## config.mk

```make
export PLATFORM = asap7
export DESIGN_NAME = ctrl_unit
export DESIGN_NICKNAME = d
export VERILOG_FILES = /design/src/rtl/ctrl_pkg.sv /design/src/rtl/ctrl_unit.sv
export SDC_FILE = /design/constraint.sdc
export NUM_CORES = 1
export LEC_CHECK = 0
export BUFFER_PORTS_ARGS = -buffer_cell BUFx2_ASAP7_75t_R
export CAP_MARGIN = 20
export CORE_MARGIN = 3
export CORE_UTILIZATION = 49
export CORNER = TC
export CTS_CLUSTER_DIAMETER = 5
export DETAILED_ROUTE_END_ITERATION = 12
export GPL_TIMING_DRIVEN = 0
export PLACE_DENSITY = 0.77
export SLEW_MARGIN = 25
export SYNTH_ARGS = -nofsm -noshare
export SYNTH_HDL_FRONTEND = slang
export SYNTH_SLANG_ARGS = --single-unit
```

## constraint.sdc

```tcl
# times in ps, capacitances in fF
create_clock -name clk -period 295 [get_ports clk]
set_input_delay 59 -clock clk [delete_from_list [all_inputs] [get_ports clk]]
set_output_delay 59 -clock clk [all_outputs]
set_load 10 [all_outputs]
```

## src/rtl/ctrl_pkg.sv

```systemverilog
// Shared control-unit encodings: FSM states, opcode/funct values, mux selects and the control word.
package ctrl_pkg;

    localparam int unsigned OP_W    = 6;
    localparam int unsigned FN_W    = 6;
    localparam int unsigned ALU_W   = 3;
    localparam int unsigned SRCA_W  = 2;
    localparam int unsigned SRCB_W  = 3;
    localparam int unsigned PCS_W   = 2;
    localparam int unsigned ADR_W   = 2;
    localparam int unsigned CB_W    = 2;
    localparam int unsigned DST_W   = 2;
    localparam int unsigned M2R_W   = 3;
    localparam int unsigned EC_W    = 2;

    // Opcodes (IR[31:26])
    localparam logic [OP_W-1:0] OP_RTYPE = 6'h00;
    localparam logic [OP_W-1:0] OP_J     = 6'h02;
    localparam logic [OP_W-1:0] OP_BEQ   = 6'h04;
    localparam logic [OP_W-1:0] OP_BNE   = 6'h05;
    localparam logic [OP_W-1:0] OP_ADDI  = 6'h08;
    localparam logic [OP_W-1:0] OP_LW    = 6'h23;
    localparam logic [OP_W-1:0] OP_SW    = 6'h2B;

    // R-type function codes (IR[5:0])
    localparam logic [FN_W-1:0] FN_ADD = 6'h20;
    localparam logic [FN_W-1:0] FN_SUB = 6'h22;
    localparam logic [FN_W-1:0] FN_AND = 6'h24;

    // ALU operations
    localparam logic [ALU_W-1:0] ALU_ADD = 3'b001;
    localparam logic [ALU_W-1:0] ALU_SUB = 3'b010;
    localparam logic [ALU_W-1:0] ALU_AND = 3'b011;
    localparam logic [ALU_W-1:0] ALU_CMP = 3'b111;

    // ALU operand selects
    localparam logic [SRCA_W-1:0] SRCA_PC   = 2'b00;
    localparam logic [SRCA_W-1:0] SRCA_REGA = 2'b10;
    localparam logic [SRCB_W-1:0] SRCB_REGB   = 3'b000;
    localparam logic [SRCB_W-1:0] SRCB_FOUR   = 3'b001;
    localparam logic [SRCB_W-1:0] SRCB_IMM    = 3'b010;
    localparam logic [SRCB_W-1:0] SRCB_IMM_S2 = 3'b100;

    // PC source, memory address, branch condition
    localparam logic [PCS_W-1:0] PCS_ALU    = 2'b00;
    localparam logic [PCS_W-1:0] PCS_ALUOUT = 2'b01;
    localparam logic [PCS_W-1:0] PCS_JUMP   = 2'b10;
    localparam logic [PCS_W-1:0] PCS_MDR    = 2'b11;
    localparam logic [ADR_W-1:0] ADR_PC     = 2'b00;
    localparam logic [ADR_W-1:0] ADR_ALUOUT = 2'b01;
    localparam logic [ADR_W-1:0] ADR_EXC    = 2'b10;
    localparam logic [CB_W-1:0]  CB_EQ      = 2'b00;
    localparam logic [CB_W-1:0]  CB_NE      = 2'b01;

    // Register-file destination and write-back source
    localparam logic [DST_W-1:0] DST_RT     = 2'b00;
    localparam logic [DST_W-1:0] DST_RD     = 2'b01;
    localparam logic [M2R_W-1:0] M2R_ALUOUT = 3'b000;
    localparam logic [M2R_W-1:0] M2R_MDR    = 3'b001;

    // Exception causes
    localparam logic [EC_W-1:0] EC_NONE   = 2'b00;
    localparam logic [EC_W-1:0] EC_BAD_OP = 2'b01;
    localparam logic [EC_W-1:0] EC_OVF    = 2'b10;

    typedef enum logic [4:0] {
        ST_RESET,
        ST_FETCH,
        ST_FETCH_WAIT,
        ST_DECODE,
        ST_EXEC_R,
        ST_WB_R,
        ST_EXEC_I,
        ST_WB_I,
        ST_ADDR,
        ST_MEM_RD,
        ST_MEM_WAIT,
        ST_WB_LW,
        ST_MEM_WR,
        ST_BRANCH,
        ST_JUMP,
        ST_EXC_SAVE,
        ST_EXC_WAIT,
        ST_EXC_JUMP
    } state_t;

    // Full control word driven to the datapath
    typedef struct packed {
        logic              pc_w;
        logic              pc_write_cond;
        logic [CB_W-1:0]   cb;
        logic [PCS_W-1:0]  pc_source;
        logic [ADR_W-1:0]  iord;
        logic              mem_w;
        logic              mdr_w;
        logic              ir_w;
        logic              reg_ab_w;
        logic              alu_out_reg_w;
        logic              rb_w;
        logic              epc_w;
        logic [SRCA_W-1:0] alu_src_a;
        logic [SRCB_W-1:0] alu_src_b;
        logic [ALU_W-1:0]  alu_control;
        logic [DST_W-1:0]  reg_dst;
        logic [M2R_W-1:0]  mem_to_reg;
        logic [EC_W-1:0]   ec_ctrl;
    } ctrl_out_t;

    // R-type functions this core implements
    function automatic logic rtype_valid(input logic [FN_W-1:0] fn);
        return (fn == FN_ADD) || (fn == FN_SUB) || (fn == FN_AND);
    endfunction

endpackage

```

## src/rtl/ctrl_unit.sv

```systemverilog
// Multi-cycle MIPS-style control FSM with bad-opcode and overflow exceptions.
module ctrl_unit
    import ctrl_pkg::*;
(
    input  logic              clk,
    input  logic              reset,
    input  logic [OP_W-1:0]   opcode,
    input  logic [FN_W-1:0]   funct,
    input  logic              Flag_Overflow,
    output logic              PC_W,
    output logic              PCWriteCond,
    output logic [CB_W-1:0]   CB,
    output logic [PCS_W-1:0]  PCSource,
    output logic [ADR_W-1:0]  IorD,
    output logic              Mem_W,
    output logic              MDR_W,
    output logic              IR_W,
    output logic              Reg_AB_W,
    output logic              ALU_Out_Reg_W,
    output logic              RB_W,
    output logic              EPC_W,
    output logic [SRCA_W-1:0] ALUSrcA,
    output logic [SRCB_W-1:0] ALUSrcB,
    output logic [ALU_W-1:0]  ALUControl,
    output logic [DST_W-1:0]  regDST,
    output logic [M2R_W-1:0]  MemToReg,
    output logic [EC_W-1:0]   EC_CTRL
);

    state_t          state, nxt_state;
    logic [EC_W-1:0] cause, nxt_cause;
    ctrl_out_t       out_q, nxt_out;

    // Moore output decode for one state; anything not set stays 0
    function automatic ctrl_out_t decode(input state_t st, input logic [EC_W-1:0] ec,
                                         input logic [OP_W-1:0] op, input logic [FN_W-1:0] fn);
        ctrl_out_t o;
        o = '0;
        case (st)
            ST_FETCH: begin
                o.iord = ADR_PC;
            end
            ST_FETCH_WAIT: begin
                o.ir_w        = 1'b1;
                o.alu_src_a   = SRCA_PC;
                o.alu_src_b   = SRCB_FOUR;
                o.alu_control = ALU_ADD;
                o.pc_source   = PCS_ALU;
                o.pc_w        = 1'b1;
            end
            ST_DECODE: begin
                o.reg_ab_w      = 1'b1;
                o.alu_src_a     = SRCA_PC;
                o.alu_src_b     = SRCB_IMM_S2;
                o.alu_control   = ALU_ADD;
                o.alu_out_reg_w = 1'b1;
            end
            ST_EXEC_R: begin
                o.alu_src_a     = SRCA_REGA;
                o.alu_src_b     = SRCB_REGB;
                o.alu_out_reg_w = 1'b1;
                case (fn)
                    FN_SUB:  o.alu_control = ALU_SUB;
                    FN_AND:  o.alu_control = ALU_AND;
                    default: o.alu_control = ALU_ADD;
                endcase
            end
            ST_WB_R: begin
                o.reg_dst    = DST_RD;
                o.mem_to_reg = M2R_ALUOUT;
                o.rb_w       = 1'b1;
            end
            ST_EXEC_I, ST_ADDR: begin
                o.alu_src_a     = SRCA_REGA;
                o.alu_src_b     = SRCB_IMM;
                o.alu_control   = ALU_ADD;
                o.alu_out_reg_w = 1'b1;
            end
            ST_WB_I: begin
                o.reg_dst    = DST_RT;
                o.mem_to_reg = M2R_ALUOUT;
                o.rb_w       = 1'b1;
            end
            ST_MEM_RD: begin
                o.iord = ADR_ALUOUT;
            end
            ST_MEM_WAIT: begin
                o.mdr_w = 1'b1;
            end
            ST_WB_LW: begin
                o.reg_dst    = DST_RT;
                o.mem_to_reg = M2R_MDR;
                o.rb_w       = 1'b1;
            end
            ST_MEM_WR: begin
                o.iord  = ADR_ALUOUT;
                o.mem_w = 1'b1;
            end
            ST_BRANCH: begin
                o.alu_src_a     = SRCA_REGA;
                o.alu_src_b     = SRCB_REGB;
                o.alu_control   = ALU_CMP;
                o.pc_write_cond = 1'b1;
                o.pc_source     = PCS_ALUOUT;
                o.cb            = (op == OP_BNE) ? CB_NE : CB_EQ;
            end
            ST_JUMP: begin
                o.pc_source = PCS_JUMP;
                o.pc_w      = 1'b1;
            end
            ST_EXC_SAVE: begin
                o.epc_w   = 1'b1;
                o.ec_ctrl = ec;
                o.iord    = ADR_EXC;
            end
            ST_EXC_WAIT: begin
                o.iord    = ADR_EXC;
                o.mdr_w   = 1'b1;
                o.ec_ctrl = ec;
            end
            ST_EXC_JUMP: begin
                o.pc_source = PCS_MDR;
                o.pc_w      = 1'b1;
            end
            default: ;
        endcase
        return o;
    endfunction

    // Next-state, exception cause and next control word
    always_comb begin
        nxt_state = state;
        nxt_cause = cause;
        case (state)
            ST_RESET:      nxt_state = ST_FETCH;
            ST_FETCH:      nxt_state = ST_FETCH_WAIT;
            ST_FETCH_WAIT: nxt_state = ST_DECODE;
            ST_DECODE: begin
                case (opcode)
                    OP_RTYPE: begin
                        if (rtype_valid(funct)) begin
                            nxt_state = ST_EXEC_R;
                        end else begin
                            nxt_state = ST_EXC_SAVE;
                            nxt_cause = EC_BAD_OP;
                        end
                    end
                    OP_ADDI:        nxt_state = ST_EXEC_I;
                    OP_LW, OP_SW:   nxt_state = ST_ADDR;
                    OP_BEQ, OP_BNE: nxt_state = ST_BRANCH;
                    OP_J:           nxt_state = ST_JUMP;
                    default: begin
                        nxt_state = ST_EXC_SAVE;
                        nxt_cause = EC_BAD_OP;
                    end
                endcase
            end
            // AND cannot overflow, so its flag is ignored
            ST_EXEC_R: begin
                if (Flag_Overflow && (funct != FN_AND)) begin
                    nxt_state = ST_EXC_SAVE;
                    nxt_cause = EC_OVF;
                end else begin
                    nxt_state = ST_WB_R;
                end
            end
            ST_EXEC_I: begin
                if (Flag_Overflow) begin
                    nxt_state = ST_EXC_SAVE;
                    nxt_cause = EC_OVF;
                end else begin
                    nxt_state = ST_WB_I;
                end
            end
            ST_ADDR:      nxt_state = (opcode == OP_SW) ? ST_MEM_WR : ST_MEM_RD;
            ST_MEM_RD:    nxt_state = ST_MEM_WAIT;
            ST_MEM_WAIT:  nxt_state = ST_WB_LW;
            ST_EXC_SAVE:  nxt_state = ST_EXC_WAIT;
            ST_EXC_WAIT:  nxt_state = ST_EXC_JUMP;
            ST_EXC_JUMP: begin
                nxt_state = ST_FETCH;
                nxt_cause = EC_NONE;
            end
            ST_WB_R, ST_WB_I, ST_WB_LW, ST_MEM_WR, ST_BRANCH, ST_JUMP: nxt_state = ST_FETCH;
            default:      nxt_state = ST_RESET;
        endcase
        nxt_out = decode(nxt_state, nxt_cause, opcode, funct);
    end

    // State, cause and registered control word; reset clears all outputs at once
    always_ff @(posedge clk or negedge reset) begin
        if (!reset) begin
            state <= ST_RESET;
            cause <= EC_NONE;
            out_q <= '0;
        end else begin
            state <= nxt_state;
            cause <= nxt_cause;
            out_q <= nxt_out;
        end
    end

    assign PC_W          = out_q.pc_w;
    assign PCWriteCond   = out_q.pc_write_cond;
    assign CB            = out_q.cb;
    assign PCSource      = out_q.pc_source;
    assign IorD          = out_q.iord;
    assign Mem_W         = out_q.mem_w;
    assign MDR_W         = out_q.mdr_w;
    assign IR_W          = out_q.ir_w;
    assign Reg_AB_W      = out_q.reg_ab_w;
    assign ALU_Out_Reg_W = out_q.alu_out_reg_w;
    assign RB_W          = out_q.rb_w;
    assign EPC_W         = out_q.epc_w;
    assign ALUSrcA       = out_q.alu_src_a;
    assign ALUSrcB       = out_q.alu_src_b;
    assign ALUControl    = out_q.alu_control;
    assign regDST        = out_q.reg_dst;
    assign MemToReg      = out_q.mem_to_reg;
    assign EC_CTRL       = out_q.ec_ctrl;

endmodule
```

==> results of run 1 <==
==> state kept, by name, summed over array words and instances, names as in the netlist, 2 cells and up <==
register and count:
PCSource 2, ALUSrcB 2, cause 2, state 5, ALUControl 3, IorD 2
EC_CTRL 2
==> what timing repair did <==
action,CTS,global route
pin swaps,9,8
setup endpoints to repair,7,8
setup buffers,16,4
hold endpoints to repair,0,0
gates resized for setup,7,9
==> synthesized netlist by cell type, types with 2 or more instances <==
master	instances	area [um2]
AND2x2	12	1.05
AND3x1	11	0.962
AND4x1	9	0.919
AO21x1	5	0.437
AO21x2	3	0.306
AO32x1	3	0.350
AOI211x1	3	0.525
AOI21x1	2	0.233
BUFx2	10	0.729
BUFx3	4	0.350
DFFASRHQNx1	29	11.0
INVx1	37	1.62
INVx2	4	0.233
NAND2x1	12	1.05
NOR2x1	9	0.787
OA211x2	2	0.233
OA21x2	3	0.306
OA31x2	3	0.656
OAI21x1	3	0.350
OR2x2	4	0.350
OR3x1	7	0.612
OR4x1	5	0.510
OR5x1	2	0.233
==> where the power goes <==
group	switching [mW]	internal [mW]	total [mW]
registers	0.0123	0.135	0.148
clock network	0.0384	0.0487	0.0871
logic	0.287	0.224	0.511
==> logic make-up (layout without fill, tap and decap cells) <==
| group | count (synthesis) | count (layout) | synth area share |
|---|---|---|---|
| AO/OA/AOI/OAI | 28 | 28 | 0.142 |
| XOR/XNOR | 1 | 1 | 0.00643 |
| buffers and inverters | 55 | 121 | 0.117 |
| flip-flops | 29 | 29 | 0.441 |
| other | 2 | 34 | 0.00351 |
| AND/OR/NAND/NOR | 75 | 75 | 0.290 |
==> layer usage <==
metal | track usage | vias up | routed length (um)
M7 | 0 | - | 0
M2 | 0.0664 | 1030 | 172
M6 | 0 | 0 | 0
M5 | 0.0144 | 0 | 18
M3 | 0.0776 | 123 | 276
M1 | - | 774 | -
M4 | 0.0290 | 24 | 95
==> stage by stage <==
stage | util | setup slack (ps)
after floorplan | - | 2.26
after detailed placement | 0.643 | -33.1
after global routing | 0.712 | -17.7
after global placement | 0.643 | -31.3
final | 0.712 | -8.60
after CTS | 0.700 | -6.70
==> worst max path at each step <==
| stage | startpoint | to |
|---|---|---|
| after global placement | opcode[1] | ALUSrcA[1] |
| after floorplan | state[1] | PCSource[1] |
| after CTS | state[0] | ALUControl[1] |
| final | state[0] | ALUControl[1] |
| after global routing | state[0] | ALUControl[1] |
| after detailed placement | opcode[1] | ALUSrcA[1] |
==> worst max-delay path: cells and delay by family, from the launching register on <==
family	cells	cell delay, ps
compound gates	5	134
flops	1	75
buf+inv	3	78
==> layout make-up <==
type                            instances  area [um2]  share of cell area
Multi-Input combinational cell        104        11.2               0.329
Sequential cell                        29        11.0               0.323
Timing Repair Buffer                   59        4.83               0.142
Inverter                               41        1.90              0.0557
Tie cell                               34        1.49              0.0437
Tap cell                               50        1.46              0.0429
Buffer                                 13        1.31              0.0386
Clock buffer                            8       0.846              0.0249
==> impl_results.md, run 1 <==
- Row count: 25
- WL per Instance: 1.66 um
- Finished Layout Cells: 338
- Clock Tree Root: BUFx2
- Crit share post-route: 1.03
- Final hold vios: 0
- ANT nets after route: 0
- Post-route minimum period: slightly above 300 ps
- Final instance area: approximately 34 um2
- Total number of vias: roughly 2.0k
- Worst relative slew slack: 0.605
- Sequential fraction of the synthesis area: 0.441
- Max cap viols: 0
- Asr flop ratio synth: 1.00
- Top FF cell, synth: DFFASRHQNx1
- Worst R2R Setup Slack: -9 ps
- Hold_buf cts: 0
- WHS: roughly 23 ps
- Vias in the first global route: 1,746
- CTS Sinks: 29
- Max incr delay on CP: 75 ps
- Post-placement cell count: a little over 300
- VDD IR-drop max: 5.00 mV
- TritonCTS buffer count: 5
- DRC Markers: 0
- Critical Path RT: between 300 and 400 ps
- RePlAce Congestion: 0.506
- Setup violators final: 5
- Max FO, Critical Path: 5
- Clock transition at path regs: ~27 ps
- Share of cells above drive strength 1: 0.413
- CP arrival: 339 ps
- Overall power: roughly 750 uW
- Final WL: approximately 560 um
- Failing checks: negative setup slack
- Critical path's slowest cell: DFFASRHQNx1
- Die H: between 10 and 15 um
- Fmax achieved: about 3300 MHz
- Area delta synth->final: 36.3%
- Dpl hpwl: between 400 and 500 um
- Actual slew at the worst max-slew pin: 126 ps
- Port bufs: 39
- Die Width: about 13 um
- TritonCTS clock tree: built
- Kind of critical path: flip-flop to flip-flop
- Synthesis-stage register bit count: 29
- Pins Over Slew Limit: 0
- RSZ-0062 raised after global routing: true
- Pwr dens: 21,900 nW/um2
- Area after DPL: ~30 um2
- Startpoint class of the critical path: flip-flop
- Boundary pin count: 45
- Yosys warnings: 1
- Layout Skew: about 4.3 ps
- Drt first pass iters: 2
- CTS Buffer Depth: 2
- CP Cell Sequence: BUFx6f -> BUFx6f -> OA21x2 -> AO21x1 -> OA211x2 -> AOI211x1 -> BUFx3 -> AO32x1
- Synth Instances: 190
- Most frequent cells in the layout: BUFx2, INVx1, DFFASRHQNx1, TIEHIx1, BUFx3
- Syn Std Cell Area: between 20 and 25 um2
- Largest net degree at the start of global routing: 30
- RR Endpoint: ALUControl[1]
- PnR worst setup slack: -8.60 ps
- Most used cell, CP: BUFx6f
- Yosys cell types: 31
- Nets@finish: 302
- Initial Util: 0.522
- Setup_tns: -27.2 ps
- Post-Syn Area per Cell: ~0.13 um2
- Diodes inserted: 0
- Number of fill cells: 267
- Gr usage total: 0.0384
- Status: finished with violations
- Leakage: approximately 26 nW
- Hold crit path type: input port to async pin
- H-tree levels: 2
- RR Startpoint: state[0]
- Endpoint class of the critical path: flip-flop
- GRT Residual Overflow: 0
- Core Box Area: roughly 48 um2
- Global-route wire length before repair: between 800 and 900 um
- Via density per instance: about 5.8
- Reg2reg path depth: 8
- Most common cell after layout, fill and taps aside: BUFx2
- Clock Latency Late Sink: ~49 ps
- Die ar.: roughly 170 um2
- Iteration-0 DRC Markers: 19
Power figures use the tool's default switching activity.
==> inputs of run 2 (changes only) <==
BUFFER_PORTS_ARGS = unset   (was -buffer_cell BUFx2_ASAP7_75t_R)
CORE_UTILIZATION = 50   (was 49)
DONT_BUFFER_PORTS = 1   (was unset)
PLACE_DENSITY = 0.7   (was 0.77)
==> run 2 against run 1 <==
The flow still finishes with violations (negative setup slack). Critical path depth stayed put. Combinational power is 13% lower. Setup slack better by 7.3 ps. Utilization is 7.3 points lower. Wire length is 3.7% lower. Global-route usage is 0.079 points higher. Fmax is 2.5% higher. Die area is 1.1% lower. Register-to-register slack better by 7 ps. Sequential power hardly changed. Clock power is 21% lower. Hold slack worse by 20 ps. Critical endpoint unchanged.
==> impl_results.md, run 2 (synthesized netlist as in run 1, its figures left out) <==
- Status: finished with violations
- Failing checks: negative setup slack
- Global-route wire length before repair: 831 um (-2.5%)
- Final instance area: 30.3 um2 (-11%)
- Number of fill cells: 280 (+4.9%)
- Fmax achieved: 3380 MHz (+2.5%)
- Die ar.: 171 um2 (-1.1%)
- Sequential cell area: 11.0 um2 (unchanged)
- CP arrival: 331 ps (-8 ps)
- Die Width: 13.1 um (-0.55%)
- Wire length on M4: 100 um (+5.3%)
- Port bufs: 0 (-100%)
- Core Box Area: 47.4 um2 (-0.76%)
- RePlAce Congestion: 0.493 (-2.5%)
- Setup violators final: 4 (-1)
- Final hold vios: 0 (unchanged)
- Clock transition at path regs: 26 ps (about the same)
- Clock Tree Root: BUFx2
- Pwr dens: 21,800 nW/um2 (-0.34%)
- CTS Sinks: 29 (unchanged)
- ANT nets after route: 0 (unchanged)
- M2 WL: 177 um (+2.9%)
- Share of cells above drive strength 1: 0.301 (-0.112)
- Layout Skew: 3.24 ps (-1.07 ps)
- Endpoint class of the critical path: flip-flop
- Row count: 25 (unchanged)
- Drt first pass iters: 3 (+1)
- Pins Over Slew Limit: 0 (unchanged)
- PnR worst setup slack: -1.26 ps (+7.34 ps)
- Max cap viols: 0 (unchanged)
- Post-route minimum period: 296 ps (-7.34 ps)
- Largest net degree at the start of global routing: 30 (unchanged)
- DRC Markers: 0 (unchanged)
- M3 wire len: 242 um (-12%)
- Die H: 13.1 um (-0.55%)
- Vias in the first global route: 1,675 (-4.1%)
- GRT Residual Overflow: 0 (unchanged)
- Nets@finish: 261 (-14%)
- Worst relative slew slack: 0.613 (+0.00840)
- Boundary pin count: 45 (unchanged)
- WHS: 3.64 ps (-19.5 ps)
- Via density per instance: 5.90 (+2.2%)
- Area after DPL: 27.9 um2 (-9.3%)
- Max FO, Critical Path: 4 (-1)
- RSZ-0062 raised after global routing: true
- Most frequent cells in the layout: INVx1, DFFASRHQNx1, TIEHIx1
- Largest register FFs: 5 (unchanged)
- VDD IR-drop max: 4.53 mV (-9.5%)
- Hold crit path type: input port to flip-flop
- Area occupied by multi-input gates: 11.0 um2 (-1.7%)
- Critical Path RT: 329 ps (about the same)
- TritonCTS clock tree: built
- WL per Instance: 1.83 um (+9.9%)
- Most common cell after layout, fill and taps aside: INVx1
- Initial Util: 0.526 (+0.00401)
- Leakage: 20.9 nW (-20%)
- TritonCTS buffer count: 5 (unchanged)
- Biggest register: state
- Actual slew at the worst max-slew pin: 124 ps (-2.69 ps)
- Kind of critical path: flip-flop to flip-flop
- Area delta synth->final: 21.5%
- Gr usage total: 0.0392 (+0.000791)
- Final core utilization: 0.639 (-0.0727)
- Diodes inserted: 0 (unchanged)
- Startpoint class of the critical path: flip-flop
- Dpl hpwl: 435 um (-2.9%)
- Top layer reached by signal wires: M5
- Clock Latency Late Sink: 49 ps (about the same)
- Total number of vias: 1,746 (-11%)
- H-tree levels: 2 (unchanged)
- CTS Buffer Depth: 2 (unchanged)
- Iteration-0 DRC Markers: 31 (+12)
- Final WL: 541 um (-3.7%)
- Crit share post-route: 1.00 (-0.0249)
## run 2: cell types whose count changed in the layout (fill, tap and decap cells not counted), moves of 2 or more
cell    delta
BUFx2     -38
INVx3      -2
BUFx10     -2
BUFx6f     -4
## run 2: cell type report
class,instances,share of cell area
Timing Repair Buffer,17,0.0505
Buffer,14,0.0443
Sequential cell,29,0.363
Multi-Input combinational cell,104,0.363
Tie cell,34,0.0491
Tap cell,50,0.0481
Clock buffer,7,0.0202
Inverter,41,0.0621
## run 2: final timing paths
kind                       slack, ps      start  cells past startpoint            end
max                               -1   state[0]                      8  ALUControl[1]
min                                4  opcode[0]                      1          CB[0]
max reg2reg                       -1   state[0]                      8  ALUControl[1]
min reg2reg                       63   cause[0]                      2       cause[0]
max in group asynchronous        240      reset                      1          Mem_W
min in group asynchronous         26      reset                      1    PCSource[1]
## run 2: stage by stage
stage / cells / power (mW) / setup TNS [ps] / worst slack [ps]
4_1_cts: 293 / 0.652 / 0 / 0.0271
3_3_place_gp: 272 / 0.529 / -100 / -18.5
6_report: 296 / 0.662 / -3.09 / -1.26
2_1_floorplan: 222 / 0.499 / 0 / 2.26
3_5_place_dp: 272 / 0.531 / -107 / -20.7
5_1_grt: 296 / 0.688 / -38.2 / -8.35
## run 2: worst max-delay path: stages (launching register included)
cell and delay, ps:
DFFASRHQNx1 76, BUFx6f 30, BUFx6f 20, OA21x2 17
AO21x1 21, OA211x2 37, AOI211x1 26, BUFx3 29
AO32x1 25
## run 2: per-layer routing
layer	global-route usage	vias to the layer above
M5	0.0140	0
M3	0.0735	117
M6	0	0
M4	0.0327	20
M2	0.0725	918
M1	-	691
M7	0	-
## run 2: report_power, final
part           leakage [nW]  internal, mW  total (mW)  switching (mW)
Sequential             4.45         0.135       0.147          0.0120
Clock                 0.648        0.0317      0.0684          0.0366
Combinational          15.9         0.176       0.446           0.270
Total                  20.9         0.343       0.662           0.319
## run 2: timing repair
item | 4_1_cts | 5_1_grt
gates resized for setup | 6 | 1
setup endpoints to repair | 7 | 7
setup buffers | 13 | 3
endpoints found under the hold margin | 29 | 0
hold buffers | 1 | 0
pin swaps | 6 | 8
==> inputs of run 3 (changes only) <==
HOLD_SLACK_MARGIN = 8.0   (was unset)
==> run 3 against run 2 <==
The run still ends with negative setup slack unresolved. Critical path depth is the same. Sequential power is essentially flat. Clock skew is essentially flat. Critical path type unchanged. Fmax is essentially flat. Cell area grew 0.24%. Critical endpoint unchanged. Register-to-register slack is essentially flat. Power is essentially flat. Clock power is essentially flat. Highest routed layer unchanged. Wire length shrank 0.18%.
==> impl_results.md, run 3 (synthesized netlist as in run 1, its figures left out) <==
- Pins Over Slew Limit: 0 (unchanged)
- RSZ-0062 raised after global routing: true
- Die ar.: 171 um2 (unchanged)
- Final hold vios: 0 (unchanged)
- Actual slew at the worst max-slew pin: 124 ps (unchanged)
- Area delta synth->final: 21.7%
- Drt first pass iters: 3 (unchanged)
- Worst relative slew slack: 0.613 (unchanged)
- Critical Path Sink: ALUControl[1]
- Die H: 13.1 um (unchanged)
- Critical path's slowest cell: DFFASRHQNx1
- VDD IR-drop max: 4.53 mV (about the same)
- Kind of critical path: flip-flop to flip-flop
- Int Pwr: 343 uW (about the same)
- Dpl hpwl: 435 um (unchanged)
- Layout Skew: 3.24 ps (+0.000120 ps)
- Comb power frac: 0.674 (about the same)
- Via density per instance: 5.88 (-0.34%)
- Startpoint class of the critical path: flip-flop
- Hold path start: Flag_Overflow
- RePlAce Congestion: 0.493 (unchanged)
- Setup violators final: 4 (unchanged)
- Setup_tns: -3.10 ps (-0.00891 ps)
- TritonCTS buffer count: 5 (unchanged)
- Diodes inserted: 0 (unchanged)
- Largest net degree at the start of global routing: 30 (unchanged)
- Worst R2R Setup Slack: -1 ps (about the same)
- Post-placement cell count: 272 (unchanged)
- Row count: 25 (unchanged)
- Reg2reg path depth: 8 (unchanged)
- PnR worst setup slack: -1.27 ps (-0.00888 ps)
- CP top delay family: compound AO/OA/AOI/OAI gates
- CTS Sinks: 29 (unchanged)
- Post-route minimum period: 296 ps (+0.00888 ps)
- WP buf/inv: 3 (unchanged)
- Clock transition at path regs: 26 ps (about the same)
- Sequential share of power: 0.223 (about the same)
- Endpoint class of the critical path: flip-flop
- WHS: 13.6 ps (+9.92 ps)
- Critical Path RT: 329 ps (about the same)
- Area after DPL: 27.9 um2 (unchanged)
- Total number of vias: 1,746 (unchanged)
- Number of cells on the critical path: 8 (unchanged)
- Clock Latency Late Sink: 49 ps (about the same)
- Biggest register: state
- Largest register FFs: 5 (unchanged)
- CP Cell Sequence: BUFx6f -> BUFx6f -> OA21x2 -> AO21x1 -> OA211x2 -> AOI211x1 -> BUFx3 -> AO32x1
- Final core utilization: 0.641 (+0.00154)
- TritonCTS clock tree: built
- Sw frac: 0.482 (about the same)
- Final WL: 540 um (-0.18%)
- Overall power: 662 uW (about the same)
- Max FO, Critical Path: 4 (unchanged)
- Fmax achieved: 3380 MHz (about the same)
- Failing checks: negative setup slack
- Iteration-0 DRC Markers: 31 (unchanged)
- Initial Util: 0.526 (unchanged)
- RR Startpoint: state[0]
- Most frequent cells in the layout: INVx1, DFFASRHQNx1, TIEHIx1
- Clock Tree Root: BUFx2
- CP arrival: 331 ps (about the same)
- Final instance area: 30.4 um2 (+0.24%)
- Leakage: 21.0 nW (+0.33%)
- Port bufs: 0 (unchanged)
- Vias in the first global route: 1,675 (unchanged)
- Max incr delay on CP: 76 ps (about the same)
- Die Width: 13.1 um (unchanged)
- CTS Buffer Depth: 2 (unchanged)
- Share of cells above drive strength 1: 0.304 (+0.00283)
- Hold crit path type: input port to flip-flop
- WL per Instance: 1.82 um (-0.52%)
- Most common cell after layout, fill and taps aside: INVx1
- Global-route wire length before repair: 831 um (unchanged)
- GRT Residual Overflow: 0 (unchanged)
- Most used cell, CP: BUFx6f
- Gr usage total: 0.0392 (unchanged)
- Pwr dens: 21,800 nW/um2 (-0.20%)
- Core Box Area: 47.4 um2 (unchanged)
- Start point of the critical path: state[0]
- Max cap viols: 0 (unchanged)
- Psw: 319 uW (about the same)
- Boundary pin count: 45 (unchanged)
- ANT nets after route: 0 (unchanged)
- Nets@finish: 262 (+0.38%)
- Part of the power in the clock network: 0.103 (about the same)
- RR Endpoint: ALUControl[1]
- Finished Layout Cells: 297 (+0.34%)
- Status: finished with violations
- H-tree levels: 2 (unchanged)
- Place WS: -20.7 ps (unchanged)
- Crit share post-route: 1.00 (about the same)
- DRC Markers: 0 (unchanged)
## run 3: final cells by class
type / count / area [um2]
fill: 279 / 17.0
sequential: 29 / 11.0
multi-input combinational: 104 / 11.0
inverter: 41 / 1.88
timing repair buffer: 18 / 1.60
tie: 34 / 1.49
tap: 50 / 1.46
buffer: 14 / 1.34
clock buffer: 7 / 0.612
## run 3: how the worst min path moves through the flow
stage                          to  slack (ps)  cells past startpoint
finish                  regDST[0]          14                      2
global route            regDST[0]          10                      2
CTS                     regDST[0]          12                      2
detailed placement    PCSource[1]          39                      0
global placement       ALUSrcB[1]          39                      0
floorplan           ALUControl[0]          38                      0
## run 3: what timing repair did
item,in CTS,in global routing
pin swaps,6,8
gates resized for setup,6,1
hold buffers,2,0
gates cloned,0,0
endpoints found under the setup margin,7,7
endpoints found under the hold margin,30,0
setup buffers,13,3
## run 3: worst reg2reg max path, stage by stage, from the launching register on
cell         delay (ps)
DFFASRHQNx1          76
BUFx6f               30
BUFx6f               20
OA21x2               18
AO21x1               21
OA211x2              37
AOI211x1             26
BUFx3                29
AO32x1               26
## run 3: routing by layer
metal  vias up  track usage  share of wire  routed length (um)
M7           -            0              0                   0
M6           0            0              0                   0
M5           0       0.0140          0.037                  20
M4          20       0.0324           0.19                 100
M3         114       0.0735           0.45                 241
M2         919       0.0728           0.33                 178
M1         693            -              -                   -
## run 3: power by group through the flow
stage                     clock (mW)  sequential [mW]  combinational (mW)
after detailed placement           0            0.153               0.378
after CTS                     0.0695            0.147               0.435
after global placement             0            0.152               0.377
final                         0.0684            0.147               0.446
after floorplan                    0            0.151               0.348
after global routing          0.0729            0.149               0.466
